--- src/rtl/unsigned_16by8_div_seq_pkg.sv ---
// Shared definitions for the sequential 2W-by-W unsigned divider.
package unsigned_16by8_div_seq_pkg;

    localparam int DEF_W = 8;

    typedef enum logic [1:0] {
        IDLE = 2'd0,
        BUSY = 2'd1,
        DONE = 2'd2
    } div_state_e;

endpackage

--- src/rtl/unsigned_16by8_div_seq_if.sv ---
// Request/response handshake bundle between a divider client and the divider.
interface unsigned_16by8_div_seq_if #(parameter int W = 8);
    logic           in_valid;
    logic           in_ready;
    logic [2*W-1:0] dividend;
    logic [W-1:0]   divisor;
    logic           out_valid;
    logic           out_ready;
    logic [W-1:0]   quotient;
    logic [W-1:0]   remainder;
    logic           div_by_zero;
    logic           overflow;

    modport master (
        output in_valid, dividend, divisor, out_ready,
        input  in_ready, out_valid, quotient, remainder, div_by_zero, overflow
    );

    modport slave (
        input  in_valid, dividend, divisor, out_ready,
        output in_ready, out_valid, quotient, remainder, div_by_zero, overflow
    );
endinterface

--- src/rtl/unsigned_16by8_div_seq_udiv_step.sv ---
// One restoring-division step: shift in a dividend bit, compare, conditionally subtract.
module udiv_step
    import unsigned_16by8_div_seq_pkg::*;
#(
    parameter int W = DEF_W
) (
    input  logic [W-1:0] rem_in,
    input  logic         bit_in,
    input  logic [W-1:0] divisor,
    output logic [W-1:0] rem_out,
    output logic         q_bit
);

    logic [W:0] t;
    logic [W:0] diff;

    // rem_in < divisor keeps t below 2*divisor, so the kept result always fits in W bits
    always_comb begin
        t       = {rem_in, bit_in};
        diff    = t - {1'b0, divisor};
        q_bit   = (t >= {1'b0, divisor});
        rem_out = q_bit ? diff[W-1:0] : t[W-1:0];
    end

endmodule

--- src/rtl/unsigned_16by8_div_seq.sv ---
// Sequential 2W-by-W unsigned restoring divider, one quotient bit per cycle.
module unsigned_16by8_div_seq
    import unsigned_16by8_div_seq_pkg::*;
#(
    parameter int W = DEF_W
) (
    input logic                     clk,
    input logic                     rst,
    unsigned_16by8_div_seq_if.slave bus
);

    localparam int CW = $clog2(W + 1);

    div_state_e    state;
    logic [W-1:0]  rem_r;
    logic [W-1:0]  lo_r;
    logic [W-1:0]  div_r;
    logic [W-1:0]  q_r;
    logic [CW-1:0] cnt;

    logic [W-1:0]  hi;
    logic [W-1:0]  step_rem;
    logic          step_q;
    logic [W-1:0]  q_next;

    assign hi     = bus.dividend[2*W-1:W];
    assign q_next = {q_r[W-2:0], step_q};

    udiv_step #(.W(W)) u_step (
        .rem_in  (rem_r),
        .bit_in  (lo_r[W-1]),
        .divisor (div_r),
        .rem_out (step_rem),
        .q_bit   (step_q)
    );

    always_ff @(posedge clk or posedge rst) begin
        if (rst) begin
            state           <= IDLE;
            rem_r           <= '0;
            lo_r            <= '0;
            div_r           <= '0;
            q_r             <= '0;
            cnt             <= '0;
            bus.in_ready    <= 1'b1;
            bus.out_valid   <= 1'b0;
            bus.quotient    <= '0;
            bus.remainder   <= '0;
            bus.div_by_zero <= 1'b0;
            bus.overflow    <= 1'b0;
        end else begin
            case (state)
                IDLE: begin
                    if (bus.in_valid) begin
                        bus.in_ready <= 1'b0;
                        if (bus.divisor == '0) begin
                            bus.quotient    <= '1;
                            bus.remainder   <= bus.dividend[W-1:0];
                            bus.div_by_zero <= 1'b1;
                            bus.overflow    <= 1'b0;
                            bus.out_valid   <= 1'b1;
                            state           <= DONE;
                        end else if (hi >= bus.divisor) begin
                            // quotient would need more than W bits
                            bus.quotient    <= '1;
                            bus.remainder   <= '0;
                            bus.div_by_zero <= 1'b0;
                            bus.overflow    <= 1'b1;
                            bus.out_valid   <= 1'b1;
                            state           <= DONE;
                        end else begin
                            rem_r <= hi;
                            lo_r  <= bus.dividend[W-1:0];
                            div_r <= bus.divisor;
                            q_r   <= '0;
                            cnt   <= '0;
                            state <= BUSY;
                        end
                    end
                end
                BUSY: begin
                    rem_r <= step_rem;
                    lo_r  <= {lo_r[W-2:0], 1'b0};
                    q_r   <= q_next;
                    cnt   <= cnt + CW'(1);
                    // last step publishes straight from the step outputs
                    if (cnt == CW'(W - 1)) begin
                        bus.quotient    <= q_next;
                        bus.remainder   <= step_rem;
                        bus.div_by_zero <= 1'b0;
                        bus.overflow    <= 1'b0;
                        bus.out_valid   <= 1'b1;
                        state           <= DONE;
                    end
                end
                DONE: begin
                    if (bus.out_ready) begin
                        bus.out_valid <= 1'b0;
                        bus.in_ready  <= 1'b1;
                        state         <= IDLE;
                    end
                end
                default: state <= IDLE;
            endcase
        end
    end

endmodule

--- src/flat_wrapper.sv ---
// flat-port wrapper written by rule: the top's interface ports become plain ports
module unsigned_16by8_div_seq_flat import unsigned_16by8_div_seq_pkg::*;
#(
    parameter int W = DEF_W
)
  (clk, rst, bus_in_valid, bus_dividend, bus_divisor, bus_out_ready, bus_in_ready, bus_out_valid, bus_quotient, bus_remainder, bus_div_by_zero, bus_overflow);
  unsigned_16by8_div_seq_if #(.W(W)) bus_i ();
  input logic clk;
  input logic rst;
  input wire logic [$bits(bus_i.in_valid)-1:0] bus_in_valid;
  input wire logic [$bits(bus_i.dividend)-1:0] bus_dividend;
  input wire logic [$bits(bus_i.divisor)-1:0] bus_divisor;
  input wire logic [$bits(bus_i.out_ready)-1:0] bus_out_ready;
  output wire logic [$bits(bus_i.in_ready)-1:0] bus_in_ready;
  output wire logic [$bits(bus_i.out_valid)-1:0] bus_out_valid;
  output wire logic [$bits(bus_i.quotient)-1:0] bus_quotient;
  output wire logic [$bits(bus_i.remainder)-1:0] bus_remainder;
  output wire logic [$bits(bus_i.div_by_zero)-1:0] bus_div_by_zero;
  output wire logic [$bits(bus_i.overflow)-1:0] bus_overflow;
  assign bus_i.in_valid = bus_in_valid;
  assign bus_i.dividend = bus_dividend;
  assign bus_i.divisor = bus_divisor;
  assign bus_i.out_ready = bus_out_ready;
  assign bus_in_ready = bus_i.in_ready;
  assign bus_out_valid = bus_i.out_valid;
  assign bus_quotient = bus_i.quotient;
  assign bus_remainder = bus_i.remainder;
  assign bus_div_by_zero = bus_i.div_by_zero;
  assign bus_overflow = bus_i.overflow;
  unsigned_16by8_div_seq #(.W(W)) u_core (.clk(clk), .rst(rst), .bus(bus_i));
endmodule
--- config.mk ---
export PLATFORM = ihp-sg13g2
export DESIGN_NAME = unsigned_16by8_div_seq_flat
export DESIGN_NICKNAME = d
export VERILOG_FILES = /design/src/rtl/unsigned_16by8_div_seq_pkg.sv /design/src/rtl/unsigned_16by8_div_seq_if.sv /design/src/rtl/unsigned_16by8_div_seq_udiv_step.sv /design/src/rtl/unsigned_16by8_div_seq.sv /design/src/flat_wrapper.sv
export SDC_FILE = /design/constraint.sdc
export NUM_CORES = 1
export LEC_CHECK = 0
export BUFFER_PORTS_ARGS = -buffer_cell sg13g2_buf_2
export CAP_MARGIN = 20
export CORE_ASPECT_RATIO = 1.25
export CORE_MARGIN = 24
export CORE_UTILIZATION = 58
export DETAILED_ROUTE_END_ITERATION = 6
export GPL_ROUTABILITY_DRIVEN = 0
export MAX_ROUTING_LAYER = Metal4
export PLACE_DENSITY = 0.84
export SLEW_MARGIN = 20
export SYNTH_ARGS = -nofsm -noshare
export SYNTH_HDL_FRONTEND = slang
export SYNTH_SLANG_ARGS = --single-unit
--- constraint.sdc ---
create_clock -name clk -period 1.65 [get_ports clk]
set_input_delay 0 -clock clk [delete_from_list [all_inputs] [get_ports clk]]
set_output_delay 0 -clock clk [all_outputs]
set_load 0.01 [all_outputs]
; ---- Word level (Yosys, flattened, before mapping)
; Index checks and enable logic that the tools add are counted.
[totals]
word_cells = 88
input_bits = 28
output_inout_bits = 20
regBits = 57
[op_classes]
bitwise_logic = 2
muxes = 50
n_eq_ne = 9
n_addsub = 2
reduce_logical = 11
n_lt_le_gt_ge = 2
[op_table]
columns = op, count
row1 = 8-bit two-way mux, 15
row2 = 8-bit one-hot mux with 2 select lines, 4
row3 = 7-bit two-way mux, 3
row4 = 7-bit one-hot mux with 2 select lines, 1
row5 = 1-bit two-way mux, 13
row6 = 4-bit two-way mux, 3
row7 = 4-bit AND reduction, 3
row8 = 2-bit two-way mux, 5
row9 = 9-bit by 8-bit >= comparator with 1-bit output, 1
row10 = 8-bit >= comparator, 1
row11 = 8-bit zero test, 1
row12 = 2-bit inequality test (second input constant), 4
row13 = 4-bit one-hot mux with 2 select lines, 1
row14 = 8-bit subtractor, 1
row15 = 1-bit one-hot mux with 2 select lines, 3
row16 = 2-bit one-hot mux with 3 select lines, 1
row17 = 3-bit AND reduction, 2
row18 = 5-bit AND reduction, 1
row19 = 4-bit by 1-bit adder with 4-bit output (second input constant), 1
row20 = 4-bit by 3-bit equality test with 1-bit output (second input constant), 1
row21 = 2-bit nonzero test, 2
row22 = 3-bit by 1-bit inequality test with 1-bit output (second input constant), 1
row23 = 1-bit one-hot mux with 3 select lines, 1
row24 = 3-bit nonzero test, 1
row25 = 5 further kinds, 6

; ---- Logic depth before layout (Yosys ltp)
; Gate-level depths: netlist (run 1).
[logic_depth]
depth_word = 5
ltp_mapped = 10
depth_no_buf = 8

; ---- Modules after synthesis
; Synthesis (run 1) repeated with hierarchy kept, for this count alone.
[hier_totals]
hier_cells = 343
area_unflattened_um2 = 5711.1
[modules_own_cells]
columns = module, cells_each, seq_area_each_um2, instances, area_each_um2
row1 = unsigned_16by8_div_seq, 266, 2792.4, 1, 4921.8
row2 = udiv_step, 77, 0.0, 1, 789.2

; ---- Worst setup path after synthesis (run 1)
; OpenSTA, ideal clock, no wires.
[synth_timing]
path_kind = reg-to-reg
startpoint = register u_core.rem_r[0]
endpoint = register u_core.bus.remainder[2] (netlist name)
path_slack_ns = 0.191
t_required_ns = 1.525
t_arrival_ns = 1.334
period_less_slack_ns = 1.459
stages_incl_launch_ff = 9
n_path_buf = 0
setup_time_ns = 0.125
cell_sequence = dfrbpq_1 -> nor2b_1 -> nor3_1 -> or4_1 -> a221oi_1 -> nand2_1 -> xnor2_1 -> a221oi_1 -> a21oi_1
[synth_via]
elab_chain_len = 4
elab_cells_between_ends = 5
classes_between = add/sub: 1 / order compare: 1 / mux: 3
[synth_lines]
columns = element, line_no
row1 = from (decl), unsigned_16by8_div_seq.sv:15  ; logic [W-1:0] rem_r;
row2 = from (signal assigned), unsigned_16by8_div_seq.sv:72  ; rem_r <= hi;
row3 = from (signal assigned), unsigned_16by8_div_seq.sv:82  ; rem_r <= step_rem;
row4 = 8-bit subtractor / 9-bit by 8-bit >= comparator with 1-bit output (equally long branches), "unsigned_16by8_div_seq_udiv_step.sv:20, unsigned_16by8_div_seq_udiv_step.sv:21"
row5 = 8-bit two-way mux *, unsigned_16by8_div_seq_udiv_step.sv:22  ; rem_out = q_bit ? diff[W-1:0] : t[W-1:0];
row6 = 8-bit two-way mux *, unsigned_16by8_div_seq.sv:87  ; if (cnt == CW'(W - 1)) begin
row7 = 8-bit one-hot mux with 2 select lines *, unsigned_16by8_div_seq.sv:52  ; case (state)
; Mark *: on every way between the ends. The rest lies on a longest branch, timed or not. The select of a mux whose other input is x is not followed.
; A chain may end at the register's enable or synchronous reset.

; ---- Worst setup path after layout (run 1)
[layout_timing]
startpoint = register u_core.lo_r[7]
endpoint = register u_core.bus.remainder[6] (netlist name)
[layout_via]
elab_chain_len = 4
elab_cells_between_ends = 5
classes_between = add/sub: 1 / order compare: 1 / mux: 3
[layout_lines]
columns = element, line_no
row1 = from (decl), unsigned_16by8_div_seq.sv:16  ; logic [W-1:0] lo_r;
row2 = from (signal assigned), unsigned_16by8_div_seq.sv:73  ; lo_r <= bus.dividend[W-1:0];
row3 = from (signal assigned), unsigned_16by8_div_seq.sv:83  ; lo_r <= {lo_r[W-2:0], 1'b0};
row4 = 8-bit subtractor / 9-bit by 8-bit >= comparator with 1-bit output (equally long branches), "unsigned_16by8_div_seq_udiv_step.sv:20, unsigned_16by8_div_seq_udiv_step.sv:21"
row5 = 8-bit two-way mux *, unsigned_16by8_div_seq_udiv_step.sv:22
row6 = 8-bit two-way mux *, unsigned_16by8_div_seq.sv:87
row7 = 8-bit one-hot mux with 2 select lines *, unsigned_16by8_div_seq.sv:52
; Marks and branches as above.

==> results.sh, run 1 <==
export IMPL_cts_reportedPaths_clkPinSlew_ps=30
export IMPL_drc_errors=0
export IMPL_finalSetupViolCount=0
export IMPL_nWellTaps=0
export IMPL_end_kind="register"
export IMPL_clock_skew_ps=5.141
export IMPL_fin_setup_tns_ps=0
export IMPL_fanout_violations=1
export IMPL_synthCells=419
export IMPL_cp_start_kind="register"
export IMPL_ios=48
export IMPL_placed_area_um2=6759
export IMPL_ys_ff_latch=57
export IMPL_drv_cap=0
export IMPL_die_w_um=140.2
export IMPL_arrival_ps=1830
export IMPL_synth_nets=447
export IMPL_ys_warn_count=1
export IMPL_wl_per_cell_um=27.69
export IMPL_yosysUniqueCellTypes=29
export IMPL_r2r_end="u_core.bus.remainder[6]$_DFFE_PP0P_"
export IMPL_relSlewSlack_pct=85.73
export IMPL_cts_made_buffers=17
export IMPL_fp_row_count=29
export IMPL_dieArea_um2=22880
export IMPL_drt_vias_per_instance=6.841
export IMPL_ys_flop_type="dfrbpq_1"
export IMPL_worstSkewPairLatency_ps=330
export IMPL_ir_worst_vdd_uv=9301
export IMPL_crit_chain="nand2b_2, a221oi_1, o21ai_1, buf_2, a21oi_1, nand3_1, a22oi_1, a21oi_1, a21o_1"
export IMPL_htreeDepth=4
export IMPL_hold_viol=0
export IMPL_clock_sinks=57
export IMPL_ys_seq_area_share_pct=45.33
export IMPL_synth_avg_cell_area_um2=14.71
export IMPL_nets=582
export IMPL_core_area_um2=10100
export IMPL_syn_cell_area_um2=6162
export IMPL_grt_pass1_vias=3542
export IMPL_leakagePower_nw=209.9
export IMPL_slowest_stage="a221oi_1"
export IMPL_max_stage_delay_ps=270
export IMPL_synthToLayoutAreaGrowth_pct=25.91
export IMPL_grt_pass1_wl_um=23910
export IMPL_cts_root_buffer="buf_4"
export IMPL_critical_path_reg2reg_startpoint="u_core.lo_r[7]$_DFFE_PP0P_"
export IMPL_stdcell_area_um2=7758
export IMPL_period_minus_slack_ps=1614
export IMPL_cts_tree="done"
export IMPL_mostFrequentLayoutCell="buf_2"
export IMPL_tightest_slew_ps=357.8
export IMPL_r2r_slack_ps=40
export IMPL_drive_gt1_share_pct=15.21
export IMPL_powerDensity_nw_per_um2=883.1
export IMPL_antenna_found_initial=0
export IMPL_grt_ovfl_total=0
export IMPL_violations="max-fanout violations"
export IMPL_initial_core_util_pct=60.99
export IMPL_crit_path_end="u_core.bus.remainder[6]$_DFFE_PP0P_"
export IMPL_fillerInstances=406
export IMPL_portBuffers=47
export IMPL_gr_usage_all_layers_pct=13.09
export IMPL_drtIter0Drc=395
export IMPL_worstPathRequired_ps=1870
export IMPL_ant_nets=0
export IMPL_status="finished with violations"
export IMPL_path_common_cell="a21oi_1"
export IMPL_vias=3824
export IMPL_fmax_ghz=0.6194
export IMPL_detail_route_first_pass_iterations=5
export IMPL_grt_max_degree=17
export IMPL_wl_um=15480
export IMPL_clockBufferDepth=2
export IMPL_dp_hpwl_um=10770
export IMPL_layout_common_cells="55 x buf_2, 54 x dfrbpq_1, 53 x inv_1"
export IMPL_antenna_cells=0
export IMPL_worst_setup_path_type="register to register"
export IMPL_finalCritPeriodShare_pct=97.85
export IMPL_rr_worst_depth=9
export IMPL_critPathLaunch="u_core.lo_r[7]$_DFFE_PP0P_"
export IMPL_hold_class="primary input to asynchronous set/reset pin"
export IMPL_critical_path_max_fanout=5
export IMPL_die_h_um=163.2
export IMPL_drv_slew=0
## synth_stat cells (3+ instances only)
cell      count  share of area, %
a22oi_1      26               4.6
nor2b_1      15               2.2
a21o_1       16               3.3
dfrbpq_1     57                45
nand3_1      15               2.2
nand2_1      47               5.5
and2_1       11               1.6
xnor2_1       8               1.9
nor3_1       11               1.6
inv_1        46               4.1
buf_1         8              0.94
or4_1         3              0.71
nor2_1       20               2.4
a221oi_1      9               2.1
nand3b_1      3              0.62
and4_1        4              0.94
nand4_1       6               1.1
nor4_1        3              0.53
mux2_1        6               1.8
a21oi_1      34               5.0
nand2b_1     14               2.1
buf_4         5               1.2
o21ai_1      43               6.3
## worst min-delay path by stage
stage                        startpoint                             endpoint  slack, ps
after CTS                           rst           u_core.lo_r[1]$_DFFE_PP0P_         40
after detailed placement  bus_out_ready     u_core.bus.out_valid$_DFFE_PP0P_        150
after floorplan           bus_out_ready     u_core.bus.out_valid$_DFFE_PP0P_         70
after global routing                rst           u_core.lo_r[2]$_DFFE_PP0P_         30
after global placement    bus_out_ready     u_core.bus.out_valid$_DFFE_PP0P_        140
final                               rst  u_core.bus.remainder[6]$_DFFE_PP0P_         40
## critical path: cells and delay by family (launching register included)
family                 cells  cell delay [ps]
and+or+nand+nor            2              230
DFF                        1              200
AOI/OAI and AO/OA          6              940
buffers and inverters      1              130
## final cells by class
class,instances,area (um2),area share (%)
multi-input cells,299,2948,38.00
flip-flops and latches,57,2798,36.06
repair buffers,133,1332,17.17
clock buffers,17,391.9,5.051
inverters,46,250.4,3.227
clock inverters,7,38.10,0.4911
## stage by stage
step	hold WS [ps]	utilization [%]	setup WS (ps)	total power, mW	instances
2_1_floorplan	68.90	-	191.1	4.603	419
3_3_place_gp	139.6	66.90	-7.741	5.252	495
3_5_place_dp	148.2	66.90	-27.24	5.333	495
4_1_cts	36.39	75.72	31.49	6.588	549
5_1_grt	34.94	76.80	-41.15	7.205	559
6_report	41.08	76.80	35.55	6.851	559
## power breakdown
group          switching, mW  internal [mW]
Sequential             0.318           2.59
Clock                  0.430          0.742
Combinational           1.63           1.14
## flip-flops by register name (all words and copies together) (netlist names), 2 cells and up
| register | cells |
|---|---|
| u_core.cnt | 4 |
| u_core.q_r | 7 |
| u_core.bus.remainder | 8 |
| u_core.div_r | 8 |
| u_core.state | 2 |
| u_core.bus.quotient | 8 |
| u_core.lo_r | 8 |
| u_core.rem_r | 8 |
## what timing repair did
action                                 4_1_cts  5_1_grt
hold buffers                                26        0
gates resized for setup                      0        8
setup buffers                                4       10
endpoints found under the hold margin       29        0
setup endpoints to repair                    3       48
pin swaps                                    2        8
## metal layers
layer / wire, um / global-route usage [%]
Metal5: 0 / -
Metal4: 1798 / 1.164
Metal3: 5740 / 12.06
Metal2: 7942 / 26.37
## cells by family after synthesis
| logic type | after synthesis | synth area share, % |
|---|---|---|
| buffers and inverters | 63 | 7.245 |
| and+or+nand+nor | 157 | 22.44 |
| AOI/OAI and AO/OA | 128 | 21.34 |
| muxes | 6 | 1.767 |
| DFF | 57 | 45.33 |
| xor gates and xnor gates | 8 | 1.885 |
(Power assumes the default switching activity.)
==> run 2: changes to the inputs <==
--- a/config.mk
+++ b/config.mk
@@ -14,6 +14,7 @@
 export GPL_ROUTABILITY_DRIVEN = 0
 export MAX_ROUTING_LAYER = Metal4
 export PLACE_DENSITY = 0.84
+export RECOVER_POWER = 100
 export SLEW_MARGIN = 20
 export SYNTH_ARGS = -nofsm -noshare
 export SYNTH_HDL_FRONTEND = slang
==> run 2 against run 1 <==
The flow still finishes with violations (max-fanout violations). Sequential share of layout area increased by 0.20 points. Worst hold slack got worse by 5.4 ps. Critical path type unchanged. Clock power about the same. Highest routed layer unchanged. Core utilization decreased by 0.43 points.
==> results.sh, run 2 (synthesis gave the netlist of run 1 again) <==
export IMPL_period_minus_slack_ps=1621
export IMPL_grt_pass1_vias=3542
export IMPL_fp_row_count=29
export IMPL_dp_hpwl_um=10770
export IMPL_tightest_slew_ps=354.8
export IMPL_wl_metal4_um=1734
export IMPL_portBuffers=47
export IMPL_worst_setup_path_type="register to register"
export IMPL_hold_class="primary input to asynchronous set/reset pin"
export IMPL_grt_util_metal2_pct=26.37
export IMPL_powerDensity_nw_per_um2=885.1
export IMPL_drt_vias_per_instance=6.819
export IMPL_cts_reportedPaths_clkPinSlew_ps=30
export IMPL_detail_route_first_pass_iterations=5
export IMPL_synthToLayoutAreaGrowth_pct=25.21
export IMPL_finalCritPeriodShare_pct=98.24
export IMPL_die_w_um=140.2
export IMPL_drive_gt1_share_pct=10.91
export IMPL_end_kind="register"
export IMPL_worstSkewPairLatency_ps=330
export IMPL_drv_slew=0
export IMPL_nWellTaps=0
export IMPL_grt_ovfl_total=0
export IMPL_critical_path_max_fanout=5
export IMPL_clock_sinks=57
export IMPL_relSlewSlack_pct=85.85
export IMPL_wl_metal2_um=7945
export IMPL_critical_path_reg2reg_startpoint="u_core.lo_r[7]$_DFFE_PP0P_"
export IMPL_mostFrequentLayoutCell="buf_1"
export IMPL_status="finished with violations"
export IMPL_fmax_ghz=0.6169
export IMPL_drtIter0Drc=383
export IMPL_ios=48
export IMPL_clockBufferDepth=2
export IMPL_max_stage_delay_ps=270
export IMPL_cts_made_buffers=17
export IMPL_finalPower_mw=6.828
export IMPL_vias=3812
export IMPL_wl_um=15430
export IMPL_crit_chain="nand2b_2, a221oi_1, o21ai_1, buf_2, a21oi_1, nand3_1, a22oi_1, a21oi_1, a21o_1"
export IMPL_antenna_found_initial=0
export IMPL_dieArea_um2=22880
export IMPL_grt_pass1_wl_um=23910
export IMPL_cts_root_buffer="buf_4"
export IMPL_die_h_um=163.2
export IMPL_nets=582
export IMPL_clock_skew_ps=6.343
export IMPL_leakagePower_nw=210.2
export IMPL_grt_use_metal3_pct=12.06
export IMPL_crit_buf_inv=1
export IMPL_worstPathRequired_ps=1870
export IMPL_ir_worst_vdd_uv=9317
export IMPL_path_common_cell="a21oi_1"
export IMPL_cp_start_kind="register"
export IMPL_gr_usage_all_layers_pct=13.09
export IMPL_hold_viol=0
export IMPL_drc_errors=0
export IMPL_fanout_violations=1
export IMPL_wl_per_cell_um=27.61
export IMPL_grt_max_degree=17
export IMPL_critPathLaunch="u_core.lo_r[7]$_DFFE_PP0P_"
export IMPL_drv_cap=0
export IMPL_busiest_layer="Metal2"
export IMPL_finalSetupViolCount=0
export IMPL_antenna_cells=0
export IMPL_layout_common_cells="73 x buf_1, 54 x dfrbpq_1, 53 x inv_1"
export IMPL_fin_setup_tns_ps=0
export IMPL_cp_top_family="compound AO/OA/AOI/OAI gates"
export IMPL_fillerInstances=418
export IMPL_metal4_usage_pct=1.164
export IMPL_cts_tree="done"
export IMPL_violations="max-fanout violations"
export IMPL_initial_core_util_pct=60.99
export IMPL_slowest_stage="a221oi_1"
export IMPL_arrival_ps=1840
export IMPL_ant_nets=0
export IMPL_core_area_um2=10100
export IMPL_htreeDepth=4
export IMPL_metal3_length_um=5754
run 2: cell types whose count changed in the layout (fill, tap and decap cells not counted):
cell,change
buf_1,+24
buf_2,-24
run 2: layer usage:
layer	share of wire, %	vias up
Metal5	0	-
Metal1	-	1783
Metal3	37	276
Metal4	11	0
Metal2	51	1753
run 2: worst paths after layout:
check                                                      end  slack, ps  cells past startpoint
max reg2reg                u_core.bus.remainder[6]$_DFFE_PP0P_         30                      9
min reg2reg                 u_core.bus.quotient[6]$_DFFE_PP0P_        290                      2
max                        u_core.bus.remainder[6]$_DFFE_PP0P_         30                      9
min                        u_core.bus.remainder[6]$_DFFE_PP0P_         40                      2
max in group asynchronous          u_core.div_r[3]$_DFFE_PP0P_       1070                      4
min in group clk              u_core.bus.out_valid$_DFFE_PP0P_        170                      3
run 2: area by class of cell:
class                   instances  area, um2  area share (%)
clock buffers                  17      391.9           5.080
clock inverters                 7      38.10          0.4939
multi-input cells             299       2948           38.22
flip-flops and latches         57       2798           36.27
inverters                      46      250.4           3.246
repair buffers                133       1288           16.70
run 2: power breakdown:
| part | internal (mW) | total, mW | switching [mW] |
|---|---|---|---|
| clock | 0.742 | 1.18 | 0.436 |
| sequential | 2.59 | 2.90 | 0.315 |
| combinational | 1.11 | 2.75 | 1.63 |
run 2: repair_timing:
item,CTS,global route
endpoints found under the setup margin,3,48
setup buffers,4,10
gates resized for setup,0,8
hold endpoints to repair,29,0
pin swaps,2,8
hold buffers,26,0
run 2: stage by stage:
stage                     hold slack, ps  util, %  instance area, um2  setup WS [ps]  instances
after detailed placement           148.2    66.90                6759         -27.24        495
after global placement             139.6    66.90                6759         -7.741        495
after CTS                          36.39    75.72                7650          31.49        549
after global routing               31.49    76.36                7715         -41.15        559
after floorplan                    68.90        -                6162          191.1        419
final                              35.66    76.36                7715          29.04        559
==> run 3: changes to the inputs <==
--- a/config.mk
+++ b/config.mk
@@ -9,11 +9,11 @@
 export CAP_MARGIN = 20
 export CORE_ASPECT_RATIO = 1.25
 export CORE_MARGIN = 24
-export CORE_UTILIZATION = 58
+export CORE_UTILIZATION = 29
 export DETAILED_ROUTE_END_ITERATION = 6
 export GPL_ROUTABILITY_DRIVEN = 0
 export MAX_ROUTING_LAYER = Metal4
-export PLACE_DENSITY = 0.84
+export PLACE_DENSITY = 0.48
 export RECOVER_POWER = 100
 export SLEW_MARGIN = 20
 export SYNTH_ARGS = -nofsm -noshare
==> run 3 against run 2 <==
The run still ends with max-fanout violations unresolved. Critical path depth is 3 higher. Via count decreased by 8.5%. Non-clock buffer count rose by 7. First-iteration DRC count shrank 43%. Cell area grew 4.5%. Final cell count increased by 1.3%. Sequential share of layout area is 1.6 points lower. Total power up 11%. Sequential power hardly changed. Sequential cell count did not move. Global-route usage shrank 5.0 points. Largest cell class unchanged. Highest routed layer unchanged.
==> results.sh, run 3 (synthesis gave the netlist of run 1 again) <==
export IMPL_status="finished with violations"
export IMPL_violations="max-fanout violations"
export IMPL_cp_start_kind="primary input"
export IMPL_drc_errors=0
export IMPL_wl_per_cell_um=27.67
export IMPL_grt_max_degree=17
export IMPL_grt_pass1_vias=3671
export IMPL_path_common_cell="buf_2"
export IMPL_cts_reportedPaths_clkPinSlew_ps=30
export IMPL_grt_ovfl_total=0
export IMPL_arrival_ps=1690
export IMPL_powerDensity_nw_per_um2=943.6
export IMPL_end_kind="register"
export IMPL_cp_top_family="buffers and inverters"
export IMPL_wl_um=15660
export IMPL_ios=48
export IMPL_nWellTaps=0
export IMPL_critical_path_max_fanout=7
export IMPL_drv_cap=0
export IMPL_drtIter0Drc=217
export IMPL_die_h_um=211.0
export IMPL_ir_worst_vdd_uv=5612
export IMPL_crit_chain="dlygate4sd3_1, buf_2, inv_1, a221oi_1, a221oi_1, buf_2, a21oi_1, or4_1, a21o_1, buf_1, buf_2, o21ai_1"
export IMPL_rsz0062_at_grt="yes"
export IMPL_clock_skew_ps=3.118
export IMPL_hold_viol=0
export IMPL_stdcell_area_um2=8061
export IMPL_detail_route_first_pass_iterations=4
export IMPL_fin_setup_tns_ps=0
export IMPL_portBuffers=47
export IMPL_initial_core_util_pct=29.84
export IMPL_cts_root_buffer="buf_8"
export IMPL_tightest_slew_ps=401.1
export IMPL_gr_usage_all_layers_pct=8.066
export IMPL_clockBufferDepth=2
export IMPL_drt_vias_per_instance=6.164
export IMPL_mostFrequentLayoutCell="buf_1"
export IMPL_fp_row_count=42
export IMPL_ant_nets=0
export IMPL_grt_pass1_wl_um=24490
export IMPL_layout_common_cells="78 x buf_1, 57 x dfrbpq_1, 53 x inv_1"
export IMPL_finalCritPeriodShare_pct=94.84
export IMPL_max_stage_delay_ps=360
export IMPL_dp_hpwl_um=12630
export IMPL_leakagePower_nw=830.0
export IMPL_dieArea_um2=37630
export IMPL_slowest_stage="dlygate4sd3_1"
export IMPL_antenna_cells=0
export IMPL_htreeDepth=4
export IMPL_worst_setup_path_type="primary input to register"
export IMPL_drive_gt1_share_pct=10.78
export IMPL_vias=3489
export IMPL_cts_made_buffers=17
export IMPL_die_w_um=178.4
export IMPL_period_minus_slack_ps=1565
export IMPL_antenna_found_initial=0
export IMPL_placed_area_um2=6882
export IMPL_hold_class="primary input to register"
export IMPL_worstPathRequired_ps=1780
export IMPL_final_util_pct=39.04
export IMPL_nets=589
export IMPL_crit_buf_inv=6
export IMPL_fanout_violations=1
export IMPL_cts_tree="done"
export IMPL_synthToLayoutAreaGrowth_pct=30.83
export IMPL_clock_sinks=57
export IMPL_relSlewSlack_pct=84.00
export IMPL_fmax_ghz=0.6390
export IMPL_drv_slew=0
export IMPL_core_area_um2=20650
export IMPL_finalSetupViolCount=0
export IMPL_worstSkewPairLatency_ps=290
==> run 3: changes by cell type in the layout (fill, tap and decap cells not counted), sizes merged <==
cell	before	now
dlygate4sd3	26	22
buf	124	135
==> run 3: repair_timing <==
item,4_1_cts,5_1_grt
endpoints found under the hold margin,25,0
setup buffers,0,7
hold buffers,22,0
endpoints found under the setup margin,0,43
gates resized for setup,0,4
==> run 3: metal layers <==
metal   part of all wire (%)  track usage (%)  up-vias  routed length (um)
Metal5                     0                -        -                   0
Metal4                   4.4           0.3890        0                 695
Metal3                    45            9.363       91                7044
Metal2                    51            14.11     1596                7921
Metal1                     -                -     1802                   -
==> run 3: worst paths after layout <==
check / slack [ps] / endpoint / start / cells after the start
max: 90 / u_core.lo_r[7]$_DFFE_PP0P_ / bus_dividend[10] / 12
min: 7 / u_core.rem_r[3]$_DFFE_PP0P_ / bus_dividend[11] / 3
max reg2reg: 150 / u_core.bus.remainder[6]$_DFFE_PP0P_ / u_core.rem_r[4]$_DFFE_PP0P_ / 10
min reg2reg: 280 / u_core.bus.quotient[3]$_DFFE_PP0P_ / u_core.bus.quotient[3]$_DFFE_PP0P_ / 2
max in group asynchronous: 1080 / u_core.lo_r[2]$_DFFE_PP0P_ / rst / 4
min in group asynchronous: 160 / u_core.bus.quotient[6]$_DFFE_PP0P_ / rst / 3
==> run 3: worst reg2reg max path, delay by kind of cell, from the launching register on <==
| family | cells | stage delay [ps] |
|---|---|---|
| AND/OR/NAND/NOR | 1 | 140 |
| AO/OA/AOI/OAI | 6 | 650 |
| buffers and inverters | 2 | 260 |
| multiplexers | 1 | 120 |
| flip-flops | 1 | 220 |
==> run 3: layout make-up <==
cell class	instances	area (um2)
Multi-Input combinational cell	299	2932
Clock inverter	7	38.10
Fill cell	1346	12590
Timing Repair Buffer	140	1299
Clock buffer	17	749.3
Inverter	46	250.4
Sequential cell	57	2792
==> run 3: report_power, final <==
part	switching (mW)	internal, mW
clock	0.552	1.46
combinational	1.58	1.15
sequential	0.287	2.58
total	2.42	5.19
==> run 3: through the flow <==
stage / power, mW / std cells / hold slack (ps) / setup WS (ps)
2_1_floorplan: 4.603 / 419 / 68.90 / 191.1
3_3_place_gp: 5.532 / 514 / 140.1 / 63.80
3_5_place_dp: 5.543 / 514 / 145.3 / 34.58
4_1_cts: 7.624 / 560 / 2.810 / 6.735
5_1_grt: 8.066 / 566 / 9.065 / -25.22
6_report: 7.606 / 566 / 7.297 / 85.08
